File: src/rtl/cpu_types_pkg.sv
// cpu_types: shared fetch-stage payload and FSM state types
package cpu_types;
  typedef struct packed {
    logic [31:0] pc;
    logic [31:0] instruction;
  } fetch_entry_t;
  typedef enum logic [1:0] {FETCH_IDLE, FETCH_WAIT, FETCH_DROP} fetch_state_t;
endpackage

File: src/rtl/fetch_fifo.sv
// fetch_fifo: power-of-two prefetch FIFO of {pc, instruction} entries with flush
module fetch_fifo
  import cpu_types::*;
#(
  parameter int DEPTH = 2
) (
  input  logic                     clk,
  input  logic                     rst,
  input  logic                     push,
  input  logic                     pop,
  input  logic                     flush,
  input  fetch_entry_t             wdata,
  output fetch_entry_t             head,
  output logic [$clog2(DEPTH):0]   count,
  output logic                     empty
);
  localparam int AW = $clog2(DEPTH);
  fetch_entry_t mem_q [DEPTH];
  logic [AW-1:0] wr_q, wr_d, rd_q, rd_d;
  logic [AW:0] cnt_q, cnt_d;
  always_comb begin
    wr_d  = flush ? '0 : wr_q + AW'(push);
    rd_d  = flush ? '0 : rd_q + AW'(pop);
    cnt_d = flush ? '0 : cnt_q + (AW+1)'(push) - (AW+1)'(pop);
    head  = mem_q[rd_q];
    count = cnt_q;
    empty = cnt_q == '0;
  end
  always_ff @(posedge clk) begin
    if (rst) begin
      wr_q  <= '0;
      rd_q  <= '0;
      cnt_q <= '0;
    end else begin
      wr_q  <= wr_d;
      rd_q  <= rd_d;
      cnt_q <= cnt_d;
    end
  end
  always_ff @(posedge clk) begin
    if (push && !flush) mem_q[wr_q] <= wdata;
  end
endmodule

File: src/rtl/instruction_fetch.sv
// instruction_fetch: fetch PC, single-outstanding imem reads, prefetch FIFO, redirect flush
// FETCH_STATS_EN adds stat_fetched / stat_flushed counters.
module instruction_fetch
  import cpu_types::*;
#(
  parameter logic [31:0] RESET_PC   = 32'h0000_0000,
  parameter int          FIFO_DEPTH = 2
) (
  input  logic        clk,
  input  logic        rst,
  output logic        imem_req,
  output logic [31:0] imem_addr,
  input  logic        imem_ready,
  input  logic        imem_rvalid,
  input  logic [31:0] imem_rdata,
  input  logic        redirect,
  input  logic [31:0] redirect_pc,
  output logic        instr_valid,
  input  logic        instr_ready,
  output logic [31:0] instruction,
  output logic [31:0] instr_pc
`ifdef FETCH_STATS_EN
  ,
  output logic [31:0] stat_fetched,
  output logic [31:0] stat_flushed
`endif
);
  localparam int CW = $clog2(FIFO_DEPTH) + 1;
  fetch_state_t state_q, state_d;
  logic [31:0] fetch_pc_q, fetch_pc_d, req_pc_q, req_pc_d;
  logic [CW-1:0] count;
  logic empty, push, pop, accept;
  fetch_entry_t head;
  always_comb begin
    imem_req    = !rst && state_q == FETCH_IDLE && !redirect && count < CW'(FIFO_DEPTH);
    imem_addr   = fetch_pc_q;
    accept      = imem_req && imem_ready;
    push        = state_q == FETCH_WAIT && imem_rvalid && !redirect;
    pop         = instr_valid && instr_ready && !redirect;
    fetch_pc_d  = redirect ? {redirect_pc[31:2], 2'b00} : accept ? fetch_pc_q + 32'd4 : fetch_pc_q;
    req_pc_d    = accept ? fetch_pc_q : req_pc_q;
    // a response arriving alongside a redirect still retires the outstanding read
    state_d     = accept ? FETCH_WAIT :
                  (state_q != FETCH_IDLE && imem_rvalid) ? FETCH_IDLE :
                  (redirect && state_q == FETCH_WAIT) ? FETCH_DROP : state_q;
    instr_valid = !empty;
    instruction = head.instruction;
    instr_pc    = head.pc;
  end
  always_ff @(posedge clk) begin
    if (rst) begin
      state_q    <= FETCH_IDLE;
      fetch_pc_q <= RESET_PC;
      req_pc_q   <= RESET_PC;
    end else begin
      state_q    <= state_d;
      fetch_pc_q <= fetch_pc_d;
      req_pc_q   <= req_pc_d;
    end
  end
  fetch_fifo #(.DEPTH(FIFO_DEPTH)) u_fifo (
    .clk   (clk),
    .rst   (rst),
    .push  (push),
    .pop   (pop),
    .flush (redirect),
    .wdata ('{pc: req_pc_q, instruction: imem_rdata}),
    .head  (head),
    .count (count),
    .empty (empty)
  );
`ifdef FETCH_STATS_EN
  logic [31:0] stat_fetched_q, stat_fetched_d, stat_flushed_q, stat_flushed_d;
  always_comb begin
    stat_fetched_d = stat_fetched_q + 32'(push);
    // the outstanding read is counted once, when it becomes stale
    stat_flushed_d = redirect ? stat_flushed_q + 32'(count) + 32'(state_q == FETCH_WAIT) : stat_flushed_q;
    stat_fetched   = stat_fetched_q;
    stat_flushed   = stat_flushed_q;
  end
  always_ff @(posedge clk) begin
    if (rst) begin
      stat_fetched_q <= '0;
      stat_flushed_q <= '0;
    end else begin
      stat_fetched_q <= stat_fetched_d;
      stat_flushed_q <= stat_flushed_d;
    end
  end
`endif
endmodule

File: config.mk
export PLATFORM = asap7
export DESIGN_NAME = instruction_fetch
export DESIGN_NICKNAME = d
export VERILOG_FILES = /design/src/rtl/cpu_types_pkg.sv /design/src/rtl/fetch_fifo.sv /design/src/rtl/instruction_fetch.sv
export SDC_FILE = /design/constraint.sdc
export NUM_CORES = 1
export LEC_CHECK = 0
export ABC_AREA = 1
export BUFFER_PORTS_ARGS = -buffer_cell BUFx2_ASAP7_75t_R
export CORE_ASPECT_RATIO = 0.5
export CORE_MARGIN = 2
export CORE_UTILIZATION = 29
export CORNER = BC
export CTS_BUF_LIST = BUFx4_ASAP7_75t_R
export DETAILED_ROUTE_END_ITERATION = 16
export SYNTH_ARGS = -nofsm -noshare
export SYNTH_HDL_FRONTEND = slang
export SYNTH_SLANG_ARGS = --single-unit
File: constraint.sdc
# times in ps, capacitances in fF
create_clock -name clk -period 240 [get_ports clk]
set_clock_uncertainty 10 [all_clocks]
set_input_delay 36 -clock clk [delete_from_list [all_inputs] [get_ports clk]]
set_output_delay 36 -clock clk [all_outputs]
set_load 2 [all_outputs]
==> results of run 1 <==
## path summary, 6_finish.rpt
kind / start / end / slack [ps] / cells past startpoint
setup / recovery: u_fifo.rd_q / instruction[1] / -5 / 5
setup reg to reg: imem_addr[6] / imem_addr[28] / 19 / 8
hold reg to reg: u_fifo.mem_q[0][43] / u_fifo.mem_q[0][43] / 35 / 2
hold / removal: redirect_pc[3] / imem_addr[3] / 4 / 5
## cells in the mapped netlist (3+ instances only)
cell	number	area [sq um]
AOI22x1	18	2.62
XOR2x2	7	1.12
DFFHQNx1	190	55.4
BUFx2	65	4.74
AND2x2	6	0.525
NAND2x2	3	0.437
NAND3x1	17	2.73
OA211x2	5	0.583
NOR2x1	163	14.3
OAI21x1	18	2.10
AO21x1	135	11.8
AND3x1	39	3.41
NAND2x1	131	11.5
BUFx3	6	0.525
INVx1	136	5.95
AOI21x1	35	4.08
BUFx6f	3	0.437
OA21x2	103	10.5
NOR3x1	3	0.481
## routing by layer
metal	wire length [um]	share of wire (%)	GRT usage, %	vias up
M1	-	-	-	4057
M2	1170	36	11.1	5272
M3	1750	53	13.6	438
M4	171	5.2	1.53	178
M5	187	5.7	1.85	0
M6	0	0	0	0
M7	0	0	0	-
## what timing repair did
action | in CTS | in global routing
gates resized for setup | 43 | 47
pin swaps | 1 | 7
hold endpoints to repair | 95 | 10
setup buffers | 5 | 1
endpoints found under the setup margin | 62 | 62
hold buffers | 120 | 10
cloned | 1 | 5
## through the flow
step / instances / setup TNS [ps] / area [sq um] / hold WS [ps] / setup WS [ps]
3_5_place_dp: 1358 / 0 / 149 / 34.4 / 13.8
4_1_cts: 1516 / -154 / 163 / 0.0120 / -5.62
2_1_floorplan: 1098 / 0 / 134 / 28.7 / 21.3
5_1_grt: 1532 / -716 / 166 / -0.310 / -15.0
6_report: 1532 / -116 / 166 / 3.52 / -4.90
3_3_place_gp: 1358 / 0 / 149 / 34.4 / 16.2
## flip-flops by register name (all words and copies together) (netlist names)
signal / flops
u_fifo.wr_q: 1
u_fifo.count: 2
state_q: 2
imem_addr: 30
u_fifo.rd_q: 1
req_pc_q: 30
u_fifo.mem_q: 124
## power by group through the flow
stage          clock [uW]  sequential (uW)  combinational, uW
3_3_place_gp            0             1420                469
2_1_floorplan           0             1420                331
6_report              679             1380                535
3_5_place_dp            0             1430                473
5_1_grt               723             1380                561
4_1_cts               691             1380                528
## worst reg2reg max path, delay by kind of cell (launching register included)
kind,cells,stage delay (ps)
buf+inv,1,11
compound gates,2,18
flops,1,52
simple gates,5,117
## kinds of logic after synthesis
kind of cell / after synthesis / share of synthesized area [%]
buffers and inverters: 213 / 8.84
flip-flops: 190 / 41.3
other: 1 / 0.0326
AND/OR/NAND/NOR: 369 / 25.3
XOR/XNOR: 7 / 0.836
AO/OA/AOI/OAI: 315 / 23.7
## cell type report
cell class / instances / area share [%]
multi-input cells: 691 / 40.8
flip-flops and latches: 190 / 33.3
repair buffers: 338 / 17.5
inverters: 139 / 3.71
well taps: 138 / 2.42
clock buffers: 20 / 1.23
clock inverters: 12 / 0.895
tie cells: 4 / 0.105
==> out/results.txt, run 1 <==
status: finished with violations
failing checks: setup timing
largest net degree at the start of global routing: 62
average size of a mapped cell: 0.123 sq um
final setup fails: 53
vias in the first global route: 9,692
CTS H-tree lvls: 4
slew margin rel.: 59.8%
Gate power share: 20.6%
VDD IR max: 5.19 mV
Clock Pin Slew Worst Setup and Hold Paths: 23 ps
Total Wirelength: 3280 um
switch share: 29.2%
TritonCTS clock tree: built
post-synth cell types: 30
CP top delay family: flip-flops
CP Capture Type: output port
I/O pin count: 168
Final period util: 102%
most frequent cells in the layout: 237 x BUFx2, 189 x DFFHQNx1, 151 x NOR2x1
Via density: 6.49
die area: 662 sq um
via count: 9,945
slew at the pin with the worst max-slew slack: 129 ps
pwr/cell area: 15,600 nW/um^2
router iterations before antenna repair: 4
Synth warnings: 1
1st-iter DRT viols: 179
most common cell after layout, fill and taps aside: BUFx2
Crit path required time: 194 ps
register area: 55.4 sq um
final core occ: 36.9%
Syn Inst Count: 1,095
Lkg Pwr: 0.109 uW
crit path launch type: register
fin. max-slew vios: 0
grt ovf: 0
Mapped Area: 134 sq um
Hold Crit Class: in2reg
hpwl dp: 2390 um
worst skew pair latency: 59 ps
switching power: 757 uW
multi-input logic area: 67.8 sq um
final hold vios: 0
Fmax: 4080 MHz
Die H: 19.2 um
unrepaired setup endpoints after global routing: true
Layout area overhead: 23.8%
# rows: 55
Die Width: 34.4 um
total power: 2590 uW
# port buffers: 161
share of cells above drive strength 1: 36.9%
Worst EP arrival: 199 ps
maxcap violations: 0
Top FF cell, synth: DFFHQNx1
FILL cells: 2,172
Max Root-Sink Buffers: 2
CP peak stage delay: 58 ps
Crit-path slowest cell: DFFHQNx3
CP cell instances: BUFx12f, BUFx6f, NOR2x1, AO21x1, BUFx2
CTS root buf: BUFx4
post-synthesis register bit count: 190
Initial Util: 29.8%
Seq pwr share: 53.2%
total CTS buffers: 17
sequential-to-total area share from yosys stat: 41.3%
CP Max Fanout: 7
Final min period: 245 ps
Antenna Nets Post-Route: 0
power share of the clock group: 26.2%
routability cong.: 0.553
WP buf/inv: 3
DRC viols: 0
Final WS setup: -4.90 ps
Setup CP Type: reg2out
Nets: 1,451
Ant. Diodes: 0
Global Route Usage Sum: 5.83%
Int Power: 1840 uW
ys async rst share: 0%
Routed WL per cell: 2.14 um
Core Area: 451 sq um
# clock sinks: 190
first-pass GRT wire length: 4990 um
(Power assumes the default switching activity.)
==> inputs of run 2 (changes only) <==
- SETUP_SLACK_MARGIN: default -> 50.0
==> out/results.txt, run 2 (same netlist as run 1, synthesis figures left out) <==
Hold Startpoint: redirect_pc[18]
Initial Util: 29.8%
dpl ws: 5.09 ps
Crit path required time: 194 ps
RR Endpoint: imem_addr[31]
Area after DPL: 148 sq um
final setup fails: 62
crit path launch type: register
Final WS setup: -7.79 ps
RR Startpoint: state_q[0]
Hold Crit Depth: 5
first-pass GRT wire length: 5300 um
post-placement cell count: 1,351
total CTS buffers: 17
Final min period: 248 ps
share of cells above drive strength 1: 48.5%
Setup CP Type: reg2out
fin. max-slew vios: 0
vias in the first global route: 10,100
M2 wire length: 1290 um
Ant. Diodes: 0
max reg flops: 124
Fmax: 4040 MHz
# clock sinks: 190
# rows: 55
status: finished with violations
via count: 10,900
TritonCTS clock tree: built
Reg2Reg Depth: 9
Routed WL per cell: 2.22 um
worst skew pair latency: 61 ps
VDD IR max: 5.88 mV
pwr/cell area: 14,600 nW/um^2
Non-Filler Instances: 1,666
WHS Endpoint: imem_addr[18]
Worst EP arrival: 202 ps
Lkg Pwr: 0.134 uW
router iterations before antenna repair: 4
Nets: 1,585
Max Root-Sink Buffers: 2
Die H: 19.2 um
Layout area overhead: 38.5%
slew at the pin with the worst max-slew slack: 109 ps
die area: 662 sq um
total power: 2720 uW
Die Width: 34.4 um
Top reg by flops: u_fifo.mem_q
maxcap violations: 0
Core Area: 451 sq um
Global Route Usage Sum: 6.26%
most frequent cells in the layout: 267 x BUFx2, 177 x DFFHQNx1, 136 x BUFx3
CP Max Fanout: 8
CTS H-tree lvls: 4
grt ovf: 0
Total Wirelength: 3700 um
most common cell after layout, fill and taps aside: BUFx2
Final period util: 103%
largest net degree at the start of global routing: 55
setup TNS: -234 ps
Antenna Nets Post-Route: 0
final hold vios: 0
unrepaired setup endpoints after global routing: true
routed wl M3: 1980 um
I/O pin count: 168
slew margin rel.: 66.1%
Via density: 6.56
M4 WL: 251 um
CP Capture Type: output port
CTS root buf: BUFx4
hpwl dp: 2380 um
routability cong.: 0.546
Finished Cell Area: 186 sq um
failing checks: setup timing
Hold Crit Class: in2reg
Clock Pin Slew Worst Setup and Hold Paths: 25 ps
Worst R2R Setup Slack: 30 ps
# port buffers: 161
1st-iter DRT viols: 165
DRC viols: 0
==> run 2: per-layer routing <==
layer | vias up | share of wire, % | global-route usage [%]
M7 | - | 0 | 0
M6 | 0 | 0 | 0
M5 | 0 | 4.9 | 1.87
M4 | 168 | 6.8 | 1.67
M3 | 555 | 54 | 14.4
M2 | 5886 | 35 | 12.2
M1 | 4324 | - | -
==> run 2: what timing repair did <==
| action | 4_1_cts | 5_1_grt |
|---|---|---|
| pin swaps | 64 | 73 |
| resized for setup | 133 | 120 |
| hold buffers | 130 | 22 |
| setup endpoints to repair | 185 | 227 |
| endpoints found under the hold margin | 95 | 22 |
| setup buffers | 70 | 34 |
| gates cloned | 13 | 14 |
==> run 2: stage by stage <==
stage | utilization, % | hold slack, ps
after floorplan | - | 28.7
after global placement | 32.9 | 34.3
after detailed placement | 32.9 | 34.3
after CTS | 38.8 | 0.00220
after global routing | 41.3 | -0.374
final | 41.3 | 3.13
==> run 2: area by class of cell <==
| type | instances | area (sq um) |
|---|---|---|
| Clock buffer | 17 | 1.74 |
| Clock inverter | 15 | 2.60 |
| Fill cell | 2125 | 265 |
| Inverter | 139 | 6.75 |
| Multi-Input combinational cell | 691 | 71.1 |
| Sequential cell | 190 | 55.6 |
| Tap cell | 138 | 4.02 |
| Tie cell | 4 | 0.175 |
| Timing Repair Buffer | 469 | 43.7 |
| Timing Repair inverter | 3 | 0.306 |
==> run 2: worst max-delay path by stage <==
stage                startpoint         endpoint  slack (ps)  depth (start not counted)
floorplan              redirect    imem_addr[22]          42                         11
global placement       redirect    imem_addr[19]           4                         11
detailed placement     redirect    imem_addr[19]           5                         11
CTS                 u_fifo.rd_q  instruction[20]          -9                          5
global route        u_fifo.rd_q     instr_pc[12]         -16                          5
finish              u_fifo.rd_q     instr_pc[12]          -8                          5
==> run 2: power breakdown <==
part | switching [uW] | leakage, uW | internal [uW] | total, uW
sequential | 53.0 | 0.0298 | 1320 | 1370
combinational | 288 | 0.102 | 334 | 622
clock | 496 | 0.00257 | 225 | 721
total | 837 | 0.134 | 1880 | 2720
==> run 2: worst max-delay path: stages, from the launching register on <==
cell and delay, ps:
DFFHQNx3 57, BUFx6f 21, BUFx12f 17, NOR2x1 10
AO21x1 18, BUFx3 15
==> inputs of run 3 (changes only) <==
- clock period: 240 -> 220 ps (I/O delays scaled with it)
==> out/results.txt, run 3 (same netlist as run 1, synthesis figures left out) <==
status: finished with violations
failing checks: setup timing
I/O pin count: 168
DRC viols: 0
maxcap violations: 0
router iterations before antenna repair: 4
grt ovf: 0
dpl ws: 4.23 ps
Worst EP arrival: 201 ps
Initial Util: 29.8%
# clock sinks: 190
Final min period: 244 ps
WP buf/inv: 3
largest net degree at the start of global routing: 35
slew at the pin with the worst max-slew slack: 118 ps
CP top delay family: buffers and inverters
Via density: 6.49
Global Route Usage Sum: 6.65%
CP peak stage delay: 55 ps
RR Startpoint: state_q[1]
CTS H-tree lvls: 4
crit path launch type: register
Ant. Diodes: 0
Finished Cell Area: 200 sq um
Hold Startpoint: rst
max reg flops: 124
worst skew pair latency: 62 ps
unrepaired setup endpoints after global routing: true
Fmax: 4100 MHz
Max Root-Sink Buffers: 2
# port buffers: 161
crit path launch: u_fifo.rd_q
CP cell instances: BUFx12f, BUFx6f, AO21x1, BUFx3
Die Width: 34.4 um
Final WS setup: -23.9 ps
final hold vios: 0
CTS root buf: BUFx4
hpwl dp: 2420 um
Routed WL per cell: 2.20 um
Crit path required time: 177 ps
Antenna Nets Post-Route: 0
hold slack: 2.76 ps
Crit-path slowest cell: DFFHQNx3
Clock Pin Slew Worst Setup and Hold Paths: 23 ps
Nets: 1,672
Setup CP Type: reg2out
Area after DPL: 151 sq um
routability cong.: 0.544
# rows: 55
Total Wirelength: 3850 um
final setup fails: 62
VDD IR max: 5.95 mV
most frequent cells in the layout: 288 x BUFx2, 175 x DFFHQNx1, 153 x BUFx3
Core Area: 451 sq um
share of cells above drive strength 1: 54.6%
register area: 55.6 sq um
FILL cells: 2,058
vias in the first global route: 10,600
first-pass GRT wire length: 5610 um
multi-input logic area: 73.8 sq um
Lkg Pwr: 0.154 uW
Worst R2R Setup Slack: 14 ps
via count: 11,400
total CTS buffers: 17
Hold Crit Class: in2reg
Final period util: 111%
die area: 662 sq um
slew margin rel.: 63.0%
pwr/cell area: 15,100 nW/um^2
Top reg by flops: u_fifo.mem_q
most common cell after layout, fill and taps aside: BUFx2
CP Max Fanout: 20
Die H: 19.2 um
TritonCTS clock tree: built
CP Capture Type: output port
1st-iter DRT viols: 202
fin. max-slew vios: 0
Layout area overhead: 48.7%
[run 3: cell types whose count changed in the layout (fill, tap and decap cells not counted), moves of 4 or more]
cell and change:
BUFx4 +4, INVx6 +4, NAND2x1 -51, BUFx2 +21
INVx1 -5, BUFx6f +36, INVx3 +4, NAND2x2 +52
BUFx12f +6, INVx5 -6, BUFx3 +17
[run 3: what timing repair did]
item                                    4_1_cts  5_1_grt
gates resized for setup                     281       83
hold buffers                                178        1
endpoints found under the hold margin        97        1
pin swaps                                    56       44
endpoints found under the setup margin      279      282
cloned                                       24       16
setup buffers                                93       45
[run 3: worst reg2reg max path, stage by stage, from the launching register on]
cell	delay [ps]
DFFHQNx1	44
BUFx3	17
INVx2	5
OR5x2	40
BUFx6f	19
BUFx12f	20
BUFx12f	17
NAND2x2	8
OA21x2	16
[run 3: layout make-up]
type / count / share of cell area (%)
clock buffer: 17 / 0.869
clock inverter: 15 / 1.29
inverter: 139 / 3.43
multi-input combinational: 692 / 36.9
sequential: 190 / 27.9
tap: 138 / 2.01
tie: 4 / 0.0876
timing repair buffer: 555 / 27.3
timing repair inverter: 3 / 0.175
[run 3: stage by stage]
step                      setup TNS, ps  util [%]  cells  total power (uW)
final                             -1290      44.3   1753              3010
after global routing              -1878      44.3   1753              3090
after CTS                         -1370      42.1   1691              2990
after detailed placement              0      33.5   1364              2080
after global placement                0      33.5   1364              2070
after floorplan                       0         -   1098              1920
[run 3: where the power goes]
part	total, uW	switching [uW]	internal [uW]
combinational	723	323	399
clock	784	542	242
sequential	1510	64.3	1440
[run 3: metal layers]
| metal | wire, um | up-vias | global-route usage (%) |
|---|---|---|---|
| M5 | 233 | 2 | 2.52 |
| M6 | 0 | 0 | 0 |
| M7 | 0 | - | 0 |
| M3 | 2050 | 574 | 15.1 |
| M2 | 1330 | 6114 | 12.9 |
| M1 | - | 4500 | - |
| M4 | 243 | 188 | 1.49 |
[run 3: worst paths after layout]
| path | to | cells after the start |
|---|---|---|
| setup / recovery | instr_pc[19] | 4 |
| hold / removal | u_fifo.count[0] | 5 |
| setup reg to reg | u_fifo.mem_q[1][14] | 8 |
| hold reg to reg | u_fifo.mem_q[0][49] | 2 |
